===== src/rtl/i_mem_loader.sv =====
// Host-to-i_mem program loader: packs bytes little-endian into words, writes them sequentially
// and holds the core in reset until done. Define I_MEM_LOADER_VERIFY_EN for XOR read-back check.
module i_mem_loader #(
  parameter int unsigned I_MEM_SIZE = 32'h800,
  parameter logic [31:0] BASE_ADDR  = 32'h0
) (
  input  logic        clock,
  input  logic        rst_n,
  input  logic        start,
  input  logic [9:0]  length_words,
  input  logic        in_valid,
  input  logic [7:0]  in_byte,
  output logic        in_ready,
  output logic [31:0] mem_address,
  output logic [31:0] mem_data,
  output logic        mem_rden,
  output logic        mem_wren,
  input  logic [31:0] mem_q,
  output logic        busy,
  output logic        done,
  output logic        error,
  output logic        core_hold
);

  localparam int unsigned MaxWords = I_MEM_SIZE / 4;

`ifdef I_MEM_LOADER_VERIFY_EN
  typedef enum logic [2:0] {StIdle, StCollect, StWrite, StDone, StVrd, StVcmp} state_e;
`else
  typedef enum logic [1:0] {StIdle, StCollect, StWrite, StDone} state_e;
`endif

  state_e      state_q;
  logic [9:0]  len_q;
  logic [9:0]  word_idx_q;
  logic [1:0]  byte_cnt_q;
  logic [23:0] lanes_q;

  logic       len_zero;
  logic       len_too_big;
  logic [9:0] word_idx_inc;

  assign len_zero     = (length_words == 10'd0);
  assign len_too_big  = (32'(length_words) > MaxWords);
  assign word_idx_inc = word_idx_q + 10'd1;

  function automatic logic [31:0] word_addr(input logic [9:0] idx);
    return BASE_ADDR + {20'd0, idx, 2'b00};
  endfunction

`ifdef I_MEM_LOADER_VERIFY_EN
  logic [9:0]  rd_idx_q;
  logic [31:0] sum_wr_q;
  logic [31:0] sum_rd_q;
  logic        rd_pend_q;
  logic [31:0] sum_rd_final;
  logic [9:0]  rd_idx_inc;

  // The last read's data arrives during VCMP, so fold it in before comparing.
  assign sum_rd_final = sum_rd_q ^ mem_q;
  assign rd_idx_inc   = rd_idx_q + 10'd1;
`else
  logic unused_mem_q;
  assign unused_mem_q = ^mem_q;
  assign mem_rden     = 1'b0;
`endif

  always_ff @(posedge clock or negedge rst_n) begin
    if (!rst_n) begin
      state_q     <= StIdle;
      len_q       <= 10'd0;
      word_idx_q  <= 10'd0;
      byte_cnt_q  <= 2'd0;
      lanes_q     <= 24'd0;
      in_ready    <= 1'b0;
      mem_address <= 32'd0;
      mem_data    <= 32'd0;
      mem_wren    <= 1'b0;
      busy        <= 1'b0;
      done        <= 1'b0;
      error       <= 1'b0;
      core_hold   <= 1'b1;
`ifdef I_MEM_LOADER_VERIFY_EN
      mem_rden    <= 1'b0;
      rd_idx_q    <= 10'd0;
      sum_wr_q    <= 32'd0;
      sum_rd_q    <= 32'd0;
      rd_pend_q   <= 1'b0;
`endif
    end else begin
`ifdef I_MEM_LOADER_VERIFY_EN
      rd_pend_q <= mem_rden;
      if (rd_pend_q) begin
        sum_rd_q <= sum_rd_final;
      end
`endif
      case (state_q)
        StIdle, StDone: begin
          if (start) begin
            len_q      <= length_words;
            word_idx_q <= 10'd0;
            byte_cnt_q <= 2'd0;
            error      <= 1'b0;
            done       <= 1'b0;
            core_hold  <= 1'b1;
`ifdef I_MEM_LOADER_VERIFY_EN
            sum_wr_q   <= 32'd0;
            sum_rd_q   <= 32'd0;
            rd_idx_q   <= 10'd0;
`endif
            if (len_zero) begin
              state_q   <= StDone;
              done      <= 1'b1;
              busy      <= 1'b0;
              core_hold <= 1'b0;
            end else if (len_too_big) begin
              state_q <= StDone;
              error   <= 1'b1;
              done    <= 1'b1;
              busy    <= 1'b0;
            end else begin
              state_q  <= StCollect;
              busy     <= 1'b1;
              in_ready <= 1'b1;
            end
          end
        end

        StCollect: begin
          if (in_valid && in_ready) begin
            if (byte_cnt_q == 2'd3) begin
              state_q     <= StWrite;
              byte_cnt_q  <= 2'd0;
              in_ready    <= 1'b0;
              mem_wren    <= 1'b1;
              mem_address <= word_addr(word_idx_q);
              mem_data    <= {in_byte, lanes_q};
            end else begin
              byte_cnt_q <= byte_cnt_q + 2'd1;
              case (byte_cnt_q)
                2'd0:    lanes_q[7:0]   <= in_byte;
                2'd1:    lanes_q[15:8]  <= in_byte;
                default: lanes_q[23:16] <= in_byte;
              endcase
            end
          end
        end

        StWrite: begin
          mem_wren    <= 1'b0;
          mem_address <= 32'd0;
          mem_data    <= 32'd0;
          word_idx_q  <= word_idx_inc;
`ifdef I_MEM_LOADER_VERIFY_EN
          sum_wr_q    <= sum_wr_q ^ mem_data;
`endif
          if (word_idx_inc < len_q) begin
            state_q  <= StCollect;
            in_ready <= 1'b1;
          end else begin
`ifdef I_MEM_LOADER_VERIFY_EN
            state_q     <= StVrd;
            rd_idx_q    <= 10'd0;
            mem_rden    <= 1'b1;
            mem_address <= word_addr(10'd0);
`else
            state_q   <= StDone;
            busy      <= 1'b0;
            done      <= 1'b1;
            core_hold <= 1'b0;
`endif
          end
        end

`ifdef I_MEM_LOADER_VERIFY_EN
        StVrd: begin
          if (rd_idx_inc < len_q) begin
            rd_idx_q    <= rd_idx_inc;
            mem_address <= word_addr(rd_idx_inc);
          end else begin
            state_q     <= StVcmp;
            mem_rden    <= 1'b0;
            mem_address <= 32'd0;
          end
        end

        StVcmp: begin
          state_q   <= StDone;
          busy      <= 1'b0;
          done      <= 1'b1;
          error     <= (sum_rd_final != sum_wr_q);
          core_hold <= (sum_rd_final != sum_wr_q);
        end
`endif

        default: state_q <= StIdle;
      endcase
    end
  end

endmodule


===== config.mk =====
export PLATFORM = asap7
export DESIGN_NAME = i_mem_loader
export DESIGN_NICKNAME = d
export VERILOG_FILES = /design/src/rtl/i_mem_loader.sv
export SDC_FILE = /design/constraint.sdc
export NUM_CORES = 1
export LEC_CHECK = 0
export BUFFER_PORTS_ARGS = -buffer_cell BUFx2_ASAP7_75t_R
export CAP_MARGIN = 20
export CORE_MARGIN = 1.2
export CORE_UTILIZATION = 40
export CORNER = TC
export DETAILED_ROUTE_END_ITERATION = 8
export GPL_TIMING_DRIVEN = 0
export PLACE_DENSITY_LB_ADDON = 0.12
export REMOVE_ABC_BUFFERS = 1
export SYNTH_ARGS = -nofsm -noshare
export SYNTH_HDL_FRONTEND = slang
export SYNTH_SLANG_ARGS = --single-unit

===== constraint.sdc =====
# times in ps, capacitances in fF
create_clock -name clock -period 640 [get_ports clock]
set_clock_uncertainty 15 [all_clocks]
set_input_delay 128 -clock clock [delete_from_list [all_inputs] [get_ports clock]]
set_output_delay 128 -clock clock [all_outputs]
set_load 2 [all_outputs]

===== asap7_excerpts/config.mk =====
# Excerpt of asap7/config.mk
# A value set with ?= is a default, which the design's own settings replace.
export DONT_USE_CELLS          = *x1p*_ASAP7* *xp*_ASAP7*
export DONT_USE_CELLS          += SDF* ICG*
export IO_PLACER_H             ?= M4
export IO_PLACER_V             ?= M5
export MIN_ROUTING_LAYER       ?= M2
export MIN_CLK_ROUTING_LAYER   ?= M4
export MAX_ROUTING_LAYER       ?= M7

===== asap7_excerpts/tech.lef =====
# Excerpt of asap7/lef/asap7_tech_1x_201209.lef
LAYER M1
  TYPE ROUTING ;
  DIRECTION VERTICAL ;
  PITCH 0.036 ;
  WIDTH 0.018 ;
END M1
LAYER M2
  TYPE ROUTING ;
  DIRECTION HORIZONTAL ;
  WIDTH 0.018 ;
  PITCH 0.045 0.036 ;
END M2
LAYER M3
  TYPE ROUTING ;
  DIRECTION VERTICAL ;
  PITCH 0.036 ;
  WIDTH 0.018 ;
END M3
LAYER M4
  TYPE ROUTING ;
  DIRECTION HORIZONTAL ;
  PITCH 0.048 ;
  WIDTH 0.024 ;
END M4
LAYER M5
  TYPE ROUTING ;
  DIRECTION VERTICAL ;
  PITCH 0.048 ;
  WIDTH 0.024 ;
END M5
LAYER M6
  TYPE ROUTING ;
  DIRECTION HORIZONTAL ;
  PITCH 0.064 ;
  WIDTH 0.032 ;
END M6
LAYER M7
  TYPE ROUTING ;
  DIRECTION VERTICAL ;
  PITCH 0.064 ;
  WIDTH 0.032 ;
  TYPE ROUTING ;
  DIRECTION VERTICAL ;
END M7
# Excerpt of asap7/lef/asap7sc7p5t_28_R_1x_220121a.lef
SITE asap7sc7p5t
  CLASS CORE ;
  SIZE 0.054 BY 0.270 ;
END asap7sc7p5t

===== asap7_excerpts/setRC.tcl =====
# Excerpt of asap7/setRC.tcl
# kohm/um and fF/um, for estimates until the routed wires are extracted.
set_layer_rc -layer M2 -resistance 4.62311E-02 -capacitance 1.84542E-01
set_layer_rc -layer M3 -resistance 3.63251E-02 -capacitance 1.53955E-01
set_layer_rc -layer M4 -resistance 2.03083E-02 -capacitance 1.89434E-01
set_layer_rc -layer M5 -resistance 1.93005E-02 -capacitance 1.71593E-01
set_layer_rc -layer M6 -resistance 1.18619E-02 -capacitance 1.76146E-01
set_layer_rc -layer M7 -resistance 1.25311E-02 -capacitance 1.47030E-01
set_wire_rc -signal -resistance 3.23151E-02 -capacitance 1.73323E-01
set_wire_rc -clock -resistance 5.13971E-02 -capacitance 1.44549E-01

===== asap7_excerpts/cells.lib =====
/* An excerpt, not the whole library; the values are those that the flow read. Cells: for some kinds
   of gate, the type with the most total area after synthesis of run 1. It also covers part of the
   worst setup path after synthesis of run 1. Some of that path's arcs have their delay table, in
   full. Further tables are examples, with their first few index points only. All files have the
   units and conditions of the first. Everything else is left out. */
/* asap7/lib/NLDM/asap7sc7p5t_AO_RVT_TT_nldm_211120.lib.gz */
library (asap7sc7p5t_AO_RVT_TT_nldm_211120) {
  delay_model : table_lookup;
  capacitive_load_unit (1,ff);
  leakage_power_unit : "1pW";
  time_unit : "1ps";
  voltage_unit : "1V";
  nom_temperature : 25;
  nom_voltage : 0.7;
  operating_conditions (PVT_0P7V_25C) {
    process : 1;
    temperature : 25;
    voltage : 0.7;
  }
  cell (AO21x1_ASAP7_75t_R) {
    area : 0.08748;
    leakage_power () {
      value : 121.333;
    }
    pin (Y) {
      direction : output;
      function : "(A1 * A2) + (B)";
    }
    pin (A1) {
      direction : input;
      capacitance : 0.556025;
    }
    pin (A2) {
      direction : input;
      capacitance : 0.57002;
    }
    pin (B) {
      direction : input;
      capacitance : 0.570737;
    }
  }
}
/* asap7/lib/NLDM/asap7sc7p5t_INVBUF_RVT_TT_nldm_220122.lib.gz */
library (asap7sc7p5t_INVBUF_RVT_TT_nldm_211120) {
  lu_table_template (delay_template_7x7_x1) {
    variable_1 : input_net_transition;
    variable_2 : total_output_net_capacitance;
  }
  cell (INVx1_ASAP7_75t_R) {
    area : 0.04374;
    leakage_power () {
      value : 51.1588;
    }
    pin (Y) {
      direction : output;
      function : "!A";
      timing () {
        related_pin : "A";
        timing_sense : negative_unate;
        timing_type : combinational;
        cell_fall (delay_template_7x7_x1) {
          index_1 ("5, 10, 20, 40, 80, 160, 320");
          index_2 ("0.72, 1.44, 2.88, 5.76, 11.52, 23.04, 46.08");
          values ( \
            "6.00518, 8.39622, 13.0781, 22.4237, 41.1426, 78.379, 153.031", \
            "7.71302, 10.1596, 14.8368, 24.1492, 42.761, 80.0613, 154.617", \
            "10.1061, 13.3743, 18.4017, 27.697, 46.399, 83.5346, 158.105", \
            "13.269, 17.8226, 24.5832, 35.049, 53.655, 90.7296, 165.181", \
            "17.3575, 23.7179, 33.1966, 47.1425, 68.0362, 105.158, 179.514", \
            "22.5185, 31.2389, 44.3655, 63.7283, 92.1292, 134.491, 208.906", \
            "28.6074, 40.4989, 58.5851, 85.3283, 124.678, 182.428, 267.697" \
          );
        }
      }
    }
    pin (A) {
      direction : input;
      capacitance : 0.619928;
    }
  }
}
/* asap7/lib/NLDM/asap7sc7p5t_OA_RVT_TT_nldm_211120.lib.gz */
library (asap7sc7p5t_OA_RVT_TT_nldm_211120) {
  power_lut_template (power_template_7x7_x1) {
    variable_1 : input_transition_time;
    variable_2 : total_output_net_capacitance;
  }
  cell (OAI22x1_ASAP7_75t_R) {
    area : 0.1458;
    leakage_power () {
      value : 175.944;
    }
    pin (Y) {
      direction : output;
      function : "(!A1 * !A2) + (!B1 * !B2)";
      internal_power () {
        related_pin : "B2";
        when : "(!A1 * A2 * !B1)";
        rise_power (power_template_7x7_x1) {
          index_1 ("5, 10");
          index_2 ("0.72, 1.44");
          values ( \
            "0.38288, 0.383716", \
            "0.376819, 0.376965" \
          );
        }
      }
    }
    pin (A1) {
      direction : input;
      capacitance : 1.07027;
    }
    pin (A2) {
      direction : input;
      capacitance : 1.2082;
    }
    pin (B1) {
      direction : input;
      capacitance : 0.978748;
    }
    pin (B2) {
      direction : input;
      capacitance : 1.12179;
    }
  }
}
/* asap7/lib/NLDM/asap7sc7p5t_SEQ_RVT_TT_nldm_220123.lib */
library (asap7sc7p5t_SEQ_RVT_TT_nldm_220123) {
  power_lut_template (passive_power_template_7x1) {
    variable_1 : input_transition_time;
  }
  cell (DFFASRHQNx1_ASAP7_75t_R) {
    area : 0.37908;
    leakage_power () {
      value : 288.555;
    }
    pin (QN) {
      direction : output;
      function : "IQN";
    }
    pin (CLK) {
      direction : input;
      capacitance : 0.462899;
      internal_power () {
        when : "(!D * !RESETN * !SETN * !QN)";
        rise_power (passive_power_template_7x1) {
          index_1 ("5, 10, 20");
          values ( \
            "0.267014, 0.264108, 0.259228" \
          );
        }
      }
    }
    pin (D) {
      direction : input;
      capacitance : 0.561679;
    }
    pin (RESETN) {
      direction : input;
      capacitance : 0.73979;
    }
    pin (SETN) {
      direction : input;
      capacitance : 1.07945;
    }
    ff (IQN,IQNN) {
      clear : "!SETN";
      clocked_on : "CLK";
      next_state : "!D";
      preset : "!RESETN";
    }
  }
}
/* asap7/lib/NLDM/asap7sc7p5t_SIMPLE_RVT_TT_nldm_211120.lib.gz */
library (asap7sc7p5t_SIMPLE_RVT_TT_nldm_211120) {
  lu_table_template (delay_template_7x7_x1) {
    variable_1 : input_net_transition;
    variable_2 : total_output_net_capacitance;
  }
  cell (OR2x2_ASAP7_75t_R) {
    area : 0.08748;
    pin (Y) {
      direction : output;
      function : "(A) + (B)";
      timing () {
        related_pin : "B";
        timing_sense : positive_unate;
        timing_type : combinational;
        cell_fall (delay_template_7x7_x1) {
          index_1 ("5, 10, 20, 40, 80, 160, 320");
          index_2 ("1.44, 2.88, 5.76, 11.52, 23.04, 46.08, 92.16");
          values ( \
            "22.7402, 26.1801, 31.8515, 41.8772, 60.9155, 98.477, 173.418", \
            "24.0987, 27.5225, 33.2169, 43.2571, 62.3079, 99.8879, 174.817", \
            "27.3217, 30.7461, 36.4453, 46.491, 65.5452, 103.114, 178.033", \
            "33.2661, 36.7419, 42.4701, 52.54, 71.5134, 109.112, 184.046", \
            "41.655, 45.286, 51.1951, 61.4608, 80.6826, 118.15, 193.069", \
            "53.1033, 57.0376, 63.2255, 73.6393, 92.5639, 130.781, 205.428", \
            "68.0405, 72.4828, 79.3239, 90.0236, 109.318, 146.76, 221.716" \
          );
        }
      }
    }
    pin (A) {
      direction : input;
      capacitance : 0.506717;
    }
    pin (B) {
      direction : input;
      capacitance : 0.520764;
    }
  }
}

* Word-level counts from Yosys, hierarchy flattened
Index checks and enable logic that the tools add are counted.
Operators by class: multiply operators 0, reduce and logical (&&, ||, !) cells 19, bitwise gates (word level) 2, mux-type cells 43, add/sub/neg operators 2, divide/modulo/power cells 0, shift operators 0, equal/unequal tests 12, $lt $le $gt $ge 2
Operators with widths (count):
- 2-to-1 mux 32 bit | 4
- case mux 32 bit (2 select lines) | 2
- case mux 10 bit (2 select lines) | 1
- 2-to-1 mux 1 bit | 19
- 2-to-1 mux 2 bit | 9
- inequality test 2 bit (second input constant) | 7
- AND reduction 3 bit | 4
- AND reduction 4 bit | 3
- adder 10 x 1 -> 10 bit (second input constant) | 1
- greater-than comparator 10 bit (second input constant) | 1
- logical NOT 10 bit | 1
- < comparator 10 bit | 1
- 2-to-1 mux 10 bit | 1
- case mux 1 bit (2 select lines) | 4
- == test 2 bit (second input constant) | 3
- case mux 2 bit (3 select lines) | 1
- AND reduction 6 bit | 1
- nonzero test 2 bit | 3
- == test 2 x 1 -> 1 bit (second input constant) | 2
- logical NOT 2 bit | 2
- case mux 2 bit (2 select lines) | 1
- AND reduction 2 bit | 2
- OR reduction 2 bit | 2
- case mux 1 bit (3 select lines) | 1
- 3 further kinds | 4
Word-level totals: bits in registers 118, bits of input ports 54, memories 0, bits in latches 0, ROM bits 0, memory bits (writable) 0

* Depth between registers and ports, before layout
Gate-level depths: netlist of run 1.
word-level depth 5, gate-level depth with buffers 10, gate-level depth less buffers 7

* Worst setup path before layout of run 1
No wires, ideal clock.
path type input to register, start point in in_valid, end point reg mem_address[10], path buffers 2, data arrival time 329.5 ps, path slack 268.3 ps, setup time 27.1 ps, stages 8, cells stage by stage INVx1 > OR5x1 > AND3x1 > OR2x2 > OR2x2 > BUFx4f > BUFx2 > OAI22x1
Between the ends: cells in the longest elaborated chain, start to end 3
RTL lines:
- start: declaration | RTL line 11 | input logic in_valid,
- logical AND 1 bit | RTL line 130 | if (in_valid && in_ready) begin
- inequality test 2 bit (no source line)
- AND reduction 3 bit (no source line)
- end signal: assignment | RTL line 136 | mem_address <= word_addr(word_idx_q);
- end: declaration | RTL line 14 | output logic [31:0] mem_address,
Every way passes these cells. A chain may end at the register's enable or synchronous reset.

* Final worst setup path of run 1
start point reg state_q[1], end point reg mem_data[0]
Between the ends: cells in the longest elaborated chain, start to end 3, elaborated cells on any way between the ends 7, those cells by class eq/ne (4); mux (1); reduce/logical (2)
RTL lines:
- start: declaration | RTL line 33 | state_e state_q;
- start signal: assignment | RTL line 70 | state_q <= StIdle;
- start signal: assignment | RTL line 112 | state_q <= StDone;
- start signal: assignment | RTL line 117 | state_q <= StDone;
- == test 2 x 1 -> 1 bit or == test 2 bit (tied branches) | RTL line 97 | case (state_q)
- inequality test 2 bit (no source line) or nonzero test 2 bit (tied branches)
- AND reduction 3 bit (no source line)
- end signal: assignment | RTL line 137 | mem_data <= {in_byte, lanes_q};
- end: declaration | RTL line 15 | output logic [31:0] mem_data,
Parallel ways exist; a longest one is shown, timed or not.

* The excerpt's cells in the synthesized netlist of run 1
Instances and area:
- DFFASRHQNx1 | count 96, total area 36.392 um2
- OAI22x1 | count 46, total area 6.707 um2
- INVx1 | count 73, total area 3.193 um2
- AO21x1 | count 36, total area 3.149 um2
- OR2x2 | count 7, total area 0.612 um2
- types not in the excerpt (34) | count 183, total area 18.677 um2
- all cells | count 441, total area 68.730 um2

* Slew, load and delay along the worst setup path after synthesis of run 1
No wires, ideal clock.
Launch: path type input to register, input arrival 128.0 ps
Arcs:
- INVx1 | arc A->Y, transitions rise->fall, input slew 0.0 ps, fanout 1, load 0.51 fF, cell delay 3.6 ps
- OR5x1 | arc E->Y, transitions fall->fall, input slew 4.4 ps, fanout 1, load 0.54 fF, cell delay 44.2 ps
- AND3x1 | arc C->Y, transitions fall->fall, input slew 14.9 ps, fanout 1, load 0.51 fF, cell delay 17.9 ps
- OR2x2 | arc A->Y, transitions fall->fall, input slew 7.1 ps, fanout 3, load 2.08 fF, cell delay 25.4 ps
- OR2x2 | arc B->Y, transitions fall->fall, input slew 13.4 ps, fanout 1, load 1.00 fF, cell delay 24.1 ps
- BUFx4f | arc A->Y, transitions fall->fall, input slew 10.1 ps, fanout 10, load 8.93 fF, cell delay 25.2 ps
- BUFx2 | arc A->Y, transitions fall->fall, input slew 19.5 ps, fanout 10, load 12.11 fF, cell delay 42.6 ps
- OAI22x1 | arc A2->Y, transitions fall->rise, input slew 44.4 ps, fanout 1, load 0.56 fF, cell delay 18.5 ps
End of the path: data arrival time 329.5 ps, data required time 597.9 ps, path slack 268.3 ps

==> results of run 1 <==
==> final cells by class <==
cell class | count | area [sq um] | area share [%]
tap | 94 | 2.74 | 3.38
timing repair buffer | 73 | 6.44 | 7.94
clock buffer | 11 | 1.27 | 1.56
clock inverter | 5 | 0.671 | 0.826
sequential | 96 | 36.4 | 44.8
inverter | 75 | 3.34 | 4.11
multi-input combinational | 224 | 25.1 | 30.9
tie | 119 | 5.21 | 6.41
==> routing by layer <==
metal	wire [microns]	up-vias	track usage, %
M4	96	59	1.81
M3	632	241	13.2
M1	-	1631	-
M6	0	0	0
M7	0	-	0
M2	510	2473	15.0
M5	44	0	2.30
==> stage by stage <==
step                cell area, sq um  total power [mW]  hold WS, ps
finish                          81.2             0.762         38.0
floorplan                       70.0             0.579         40.1
global route                    81.2             0.795         38.6
CTS                             81.2             0.768         38.4
detailed placement              79.2             0.666         42.0
global placement                77.8             0.657         42.2
==> worst min path at each step <==
stage                            start      endpoint  slack, ps  depth (start not counted)
after floorplan               mem_wren      mem_wren         40                          1
after global placement    mem_data[27]  mem_data[27]         42                          1
after detailed placement  mem_data[27]  mem_data[27]         42                          1
after CTS                  lanes_q[23]  mem_data[23]         38                          1
after global routing       lanes_q[12]  mem_data[12]         39                          1
final                      lanes_q[11]  mem_data[11]         38                          1
==> registers in the layout, summed over array words and instances (netlist names) <==
name         cells
busy             1
byte_cnt_q       2
core_hold        1
done             1
error            1
in_ready         1
lanes_q         24
len_q           10
mem_address     10
mem_data        32
mem_wren         1
state_q          2
word_idx_q      10
==> cells by family (layout without fill, tap and decap cells) <==
kind of cell,after synthesis,in the layout,share of synthesized area (%)
adder cells (fa/ha/maj),2,2,0.382
flip-flops,96,96,52.9
XOR/XNOR,9,9,2.18
AO/OA/AOI/OAI,122,122,21.3
buffers and inverters,119,164,10.4
AND/OR/NAND/NOR,91,91,12.6
other,2,119,0.127
==> layout by cell type (no fill, tap or decap), drive strengths merged, types with 2 or more instances in the layout <==
master,n
AOI221,2
TIEHI,96
TIELO,23
OR3,8
AND2,13
DFFASRHQN,96
OR2,7
BUF,84
NAND2,20
OR4,6
OA211,6
MAJ,2
AO21,37
OAI22,46
AND3,6
AO32,5
OA21,15
XNOR2,8
NOR2,24
OR5,2
OAI21,4
INV,79
NOR3,3
OA22,4
==> critical path: stages, from the launching register on <==
cell,delay [ps]
DFFASRHQNx1,88
INVx3,30
OR5x1,52
AND3x1,19
OR2x2,26
OR2x2,54
BUFx16f,41
NAND2x2,107
OAI22x1,31
==> power by group <==
part	internal [mW]	switching (mW)
sequential	0.260	0.0637
combinational	0.157	0.178
clock	0.0402	0.0638
total	0.457	0.305
==> qor.yml, run 1 <==
first_iter_violations: 99
synthTopCellsByArea: "DFFASRHQNx1 (53%), OAI22x1 (9.8%), INVx1 (4.6%)"
groute.usage.overall_pct: 6.61
drive_gt1_share_pct: 24.4
fp.dieW_microns: 15.5
hold_path.class: "flop to flop"
yosysWarnings: 1
ys_types: 39
status: "completed"
drtPass1Iterations: 3
crit_required_ps: 683
dieHeight_microns: 15.5
ys_seq_elements: 96
reg2reg_from: "state_q[1]"
worstSetupPathType: "flop to flop"
clk_path_buf_depth: 2
crit_end: "mem_data[0]"
clock_latency_ps: 67
hold_viol: 0
vias_per_cell: 6.32
nets: 652
nFillCells: 895
rr_endpoint: "mem_data[0]"
setup_tns_ps: 0
max-vdd-ir-drop_v: 0.00196
cts_tree: "built"
final_cells: 697
setup_slack_ps: 142
drv_slew: 0
maxSlewHeadroom_pct: 20.5
antenna_left: 0
critPathCaptureType: "flop"
power_density_mw_per_mm2: 9390
wirelength_microns: 1280
pre_cts_slack_ps: 114
utilization_pct: 49.1
netlist_top_cells_count: "DFFASRHQNx1 (96), INVx1 (73), OAI22x1 (46), AO21x1 (36), BUFx2 (31)"
grt_pass1_wl_microns: 2080
wl_per_cell_microns: 1.84
post-route-drc-count: 0
area_growth_pct: 18.1
cts_max_level: 3
min_period_ps: 498
grt_pass1_vias: 4078
worstPathArrival_ps: 540
synth-async-reset-ratio_pct: 100
period_share_pct: 77.7
max_cap_viol_count: 0
synth-main-ff-cell: "DFFASRHQNx1"
cts.sinks: 96
path_max_fanout: 42
startpoint_type: "flop"
cts.repair.resized: 0
avgSynthCellArea_sq_um: 0.156
clockRootBuffer: "BUFx4"
io_buffers: 69
ff2ff_path_depth: 8
routabilityCongestion: 0.529
core_area_sq_um: 165
synth_most_common_cell: "DFFASRHQNx1"
start_util_pct: 41.6
synth_top_cell_area_share_pct: 52.9
rrSetupSlack_ps: 142
cts-buffers-inserted: 9
synth_top_area_cell: "DFFASRHQNx1"
overflow: 0
antenna_cells: 0
dp_cells: 681
die-area_sq_um: 240
ios: 125
worst_pin_slew_ps: 254
synthesis.area_sq_um: 68.7
clkTransAtPathRegs_ps: 31
cts_setup_buffers: 0
critPathLaunch: "state_q[1]"
p_leak_nw: 49.8
grt_max_degree: 47
rows: 47
ys_seq_area_share_pct: 52.9
netlist_instances: 441
clock.fmax_mhz: 2010
dp_hpwl_microns: 914
via_count: 4404
grt_setup_unrepaired: "no"
setup_violations: 0
cts_hold_buffers: 0
Power figures use the tool's default switching activity.
==> inputs of run 2 (changes only) <==
- clock period: 640 -> 420 ps (I/O delays scaled with it)
==> run 2 against run 1 <==
Effect of this change:
- setup slack worse by 120 ps
- power is 54% higher
- critical endpoint is now busy
- highest routed layer unchanged
- critical path type unchanged
- routed wire length is 3.4% higher
- via count is 1.2% higher
- largest cell class unchanged
- register-to-register slack worse by 120 ps
- maximum frequency is 25% higher
- sequential power is 51% higher
==> qor.yml, run 2 (synthesized netlist as in run 1, its figures left out) <==
cts-buffers-inserted: 9  # unchanged
clock_latency_ps: 68  # about the same
routabilityCongestion: 0.529  # unchanged
groute.usage.overall_pct: 6.81  # +0.20 points
top_layer: "M5"
critPathLaunch: "word_idx_q[1]"
first_iter_violations: 89  # -10%
largest_register: "mem_data"
dp_hpwl_microns: 914  # unchanged
fp.dieW_microns: 15.5  # unchanged
wirelength_microns: 1330  # +3.4%
grt_max_degree: 47  # unchanged
cts.sinks: 96  # unchanged
clock.fmax_mhz: 2520  # +25%
max-vdd-ir-drop_v: 0.00298  # +53%
period_share_pct: 94.6  # +17 points
critPathCaptureType: "flop"
cts_max_level: 3  # unchanged
antenna_left: 0  # unchanged
reg2reg_from: "word_idx_q[1]"
drive_gt1_share_pct: 25.5  # +1.1 points
ff2ff_path_depth: 7  # -1
grt_setup_unrepaired: "no"
clockRootBuffer: "BUFx4"
path_max_fanout: 9  # -79%
worst_pin_slew_ps: 135  # -120 ps
layout_common_cells: "DFFASRHQNx1 (96), TIEHIx1 (96), INVx1 (73)"
antenna_cells: 0  # unchanged
route.layer.m2.wl_microns: 540  # +5.9%
wl_m4_microns: 91  # -5.2%
drv_slew: 0  # unchanged
area_growth_pct: 19.2
core_area_sq_um: 165  # unchanged
whs_ps: 15.8  # -22.2 ps
cts_tree: "built"
wl_per_cell_microns: 1.89  # +2.5%
io_buffers: 69  # unchanged
dp_cells: 681  # unchanged
via_count: 4458  # +1.2%
largest_reg_flops: 32  # unchanged
power_density_mw_per_mm2: 14400  # +53%
dieHeight_microns: 15.5  # unchanged
wl_m3_microns: 652  # +3.2%
maxSlewHeadroom_pct: 57.9  # +37 points
post-route-drc-count: 0  # unchanged
grt_pass1_wl_microns: 2130  # +2.2%
grt_pass1_vias: 4091  # +0.32%
p_leak_nw: 50.6  # +1.7%
vias_per_cell: 6.34  # +0.36%
overflow: 0  # unchanged
biggestRegsByFlops: "mem_data x32, lanes_q x24"
setup_violations: 0  # unchanged
crit_required_ps: 453  # -230 ps
ios: 125  # unchanged
drtPass1Iterations: 3  # unchanged
min_period_ps: 397  # -100 ps
start_util_pct: 41.6  # unchanged
die-area_sq_um: 240  # unchanged
rows: 47  # unchanged
finalPower_mw: 1.18  # +54%
startpoint_type: "flop"
status: "completed"
worstPathArrival_ps: 430  # -110 ps
clk_path_buf_depth: 2  # unchanged
clkTransAtPathRegs_ps: 32  # about the same
final_cells: 703  # +0.86%
max_cap_viol_count: 0  # unchanged
nets: 658  # +0.92%
worstSetupPathType: "flop to flop"
hold_viol: 0  # unchanged
hold_path.class: "input port to async pin"
==> run 2: metal layers <==
layer,track usage [%],up-vias
M7,0,-
M6,0,0
M5,2.30,0
M4,1.83,59
M3,13.5,225
M2,15.6,2528
M1,-,1646
==> run 2: area by class of cell <==
class | count | area, sq um
flip-flops and latches | 96 | 36.4
clock inverters | 5 | 0.671
repair buffers | 76 | 6.75
multi-input cells | 227 | 25.6
fillers | 895 | 83.2
inverters | 75 | 3.34
well taps | 94 | 2.74
tie cells | 119 | 5.21
clock buffers | 11 | 1.27
==> run 2: critical path: stages (launching register included) <==
cell and delay (ps):
DFFASRHQNx1 86, OR4x1 84, XNOR2x1 48, XNOR2x1 29
OA211x2 38, AO21x1 26, AO21x2 34, OAI22x1 16
==> run 2: worst paths after layout <==
kind	endpoint	slack (ps)
hold reg to reg	mem_data[11]	39
hold / removal	mem_data[14]	16
max in group asynchronous	core_hold	276
setup reg to reg	busy	23
min in group clock	len_q[2]	19
setup / recovery	busy	23
==> run 2: through the flow <==
stage	area (sq um)	TNS (ps)	setup WS (ps)	util, %
6_report	81.9	0	22.6	49.6
5_1_grt	81.9	0	8.60	49.6
4_1_cts	81.7	0	11.1	49.5
3_5_place_dp	79.2	-2927	-66.0	48.0
3_3_place_gp	77.8	-8179	-189	47.1
2_1_floorplan	70.0	-4320	-103	-
==> run 2: timing repair <==
item,in CTS,in global routing
gates resized for setup,5,0
pin swaps,1,0
hold buffers,0,1
setup endpoints to repair,51,35
setup buffers,1,1
cloned,3,0
hold endpoints to repair,0,3
==> run 2: power by group <==
| part | switching [mW] | internal, mW | leakage, nW |
|---|---|---|---|
| Sequential | 0.0920 | 0.396 | 16.1 |
| Clock | 0.0968 | 0.0613 | 2.10 |
| Combinational | 0.287 | 0.245 | 32.5 |
==> inputs of run 3 (changes only) <==
- clock period: 420 -> 350 ps (I/O delays scaled with it)
==> run 3 against run 2 <==
Effect of this change:
- critical path depth is 1 higher
- final cell count grew 4.1%
- maximum frequency rose by 11%
- clock power rose by 21%
- the run now ends with negative setup slack unresolved
- routed wire length increased by 3.3%
- first-iteration DRC count down 2.2%
- cell area up 3.8%
- sequential share of layout area down 1.6 points
- core utilization is 1.9 points higher
- via count increased by 3.5%
==> qor.yml, run 3 (synthesized netlist as in run 1, its figures left out) <==
worst_path_dominant_cell_family: "simple AND/OR/NAND/NOR gates"
setup_slack_ps: -7.21  # -29.8 ps
power_density_mw_per_mm2: 17300  # +20%
crit_required_ps: 386  # -67 ps
placed_cell_area_sq_um: 79.2  # unchanged
worst_pin_slew_ps: 96.5  # -38.2 ps
min_period_ps: 357  # -40.2 ps
clkTransAtPathRegs_ps: 32  # about the same
clockRootBuffer: "BUFx4"
period_share_pct: 102  # +7.4 points
start_util_pct: 41.6  # unchanged
max_cap_viol_count: 0  # unchanged
p_leak_nw: 57.0  # +13%
status: "complete, but fails checks"
overflow: 0  # unchanged
nets: 687  # +4.4%
violations: "negative setup slack"
area_growth_pct: 23.8
antenna_cells: 0  # unchanged
ios: 125  # unchanged
pre_cts_slack_ps: -136  # -70.0 ps
critPathCaptureType: "flop"
worst-path-buf-inv: 1  # +1
grt_pass1_wl_microns: 2200  # +3.4%
cts.sinks: 96  # unchanged
biggestRegsByFlops: "mem_data x32, lanes_q x24"
maxSlewHeadroom_pct: 69.9  # +12 points
clock.fmax_mhz: 2800  # +11%
via_count: 4616  # +3.5%
dp_hpwl_microns: 914  # unchanged
register_area_sq_um: 36.4  # unchanged
dp_cells: 681  # unchanged
grt_max_degree: 47  # unchanged
largest_reg_flops: 32  # unchanged
drive_gt1_share_pct: 29.2  # +3.7 points
layout_common_cells: "DFFASRHQNx1 (96), TIEHIx1 (96), INVx1 (73)"
antenna_left: 0  # unchanged
final_area_sq_um: 85.1  # +3.8%
die-area_sq_um: 240  # unchanged
hold_path.class: "input port to async pin"
drv_slew: 0  # unchanged
fp.dieW_microns: 15.5  # unchanged
largest_register: "mem_data"
worstPathArrival_ps: 393  # -37 ps
core_area_sq_um: 165  # unchanged
clk_path_buf_depth: 2  # unchanged
cp_slowest_cell: "DFFASRHQNx1"
grt_pass1_vias: 4243  # +3.7%
cts-buffers-inserted: 9  # unchanged
setup_violations: 4  # +4
drtPass1Iterations: 2  # -1
nFillCells: 902  # +0.78%
rows: 47  # unchanged
first_iter_violations: 87  # -2.2%
cts_tree: "built"
routabilityCongestion: 0.529  # unchanged
vias_per_cell: 6.31  # -0.56%
cts_max_level: 3  # unchanged
dieHeight_microns: 15.5  # unchanged
grt_setup_unrepaired: "yes"
cpPeakStageDelay_ps: 73  # -13 ps
groute.usage.overall_pct: 7.05  # +0.24 points
hold_viol: 0  # unchanged
io_buffers: 69  # unchanged
wl_per_cell_microns: 1.87  # -0.78%
post-route-drc-count: 0  # unchanged
finalPower_mw: 1.47  # +25%
multi_input_area_sq_um: 25.8  # +1.0%
max-vdd-ir-drop_v: 0.00356  # +19%
worstSetupPathType: "flop to flop"
wirelength_microns: 1370  # +3.3%
path_max_fanout: 6  # -3
startpoint_type: "flop"
clock_latency_ps: 67  # about the same
crit_chain: "OR4x2, BUFx6f, NOR3x2, XOR2x2, XNOR2x1, AND4x1, AO21x2, OA21x2"
final_cells: 732  # +4.1%
-- run 3: final cells by class --
cell class / instances / share of cell area, %
timing repair buffer: 104 / 11.3
tie: 119 / 6.12
inverter: 75 / 3.93
multi-input combinational: 228 / 30.4
sequential: 96 / 42.8
tap: 94 / 3.22
clock inverter: 5 / 0.788
clock buffer: 11 / 1.49
-- run 3: final timing paths --
check | startpoint | to | slack [ps] | cells after the start
setup / recovery | word_idx_q[3] | state_q[1] | -7 | 8
hold / removal | rst_n | mem_data[14] | 2 | 2
setup reg to reg | word_idx_q[3] | state_q[1] | -7 | 8
hold reg to reg | lanes_q[11] | mem_data[11] | 39 | 1
max in group asynchronous | rst_n | mem_address[2] | 223 | 3
min in group clock | length_words[2] | len_q[2] | 5 | 2
-- run 3: where the power goes --
group          leakage (nW)  internal (mW)  switching (mW)  total [mW]
sequential             16.1          0.475           0.108       0.583
combinational          38.8          0.334           0.362       0.696
clock                  2.10         0.0736           0.117       0.191
-- run 3: stage by stage --
stage	hold WS (ps)	utilization [%]	setup TNS, ps
after floorplan	28.3	-	-7938
after global placement	42.2	47.1	-12131
after detailed placement	42.0	48.0	-6755
after CTS	3.53	51.1	-27.4
after global routing	0.138	51.5	-68.6
final	2.43	51.5	-18.0
-- run 3: routing by layer --
metal  wire length (microns)  track usage [%]
M7                         0                0
M3                       687             14.2
M4                        99             1.83
M5                        47             2.34
M6                         0                0
M2                       539             15.9
-- run 3: what timing repair did --
action / in CTS / in global routing
pin swaps: 9 / 4
endpoints found under the setup margin: 58 / 32
hold buffers: 1 / 0
cloned: 4 / 0
resized for setup: 9 / 1
hold endpoints to repair: 22 / 0
setup buffers: 23 / 7
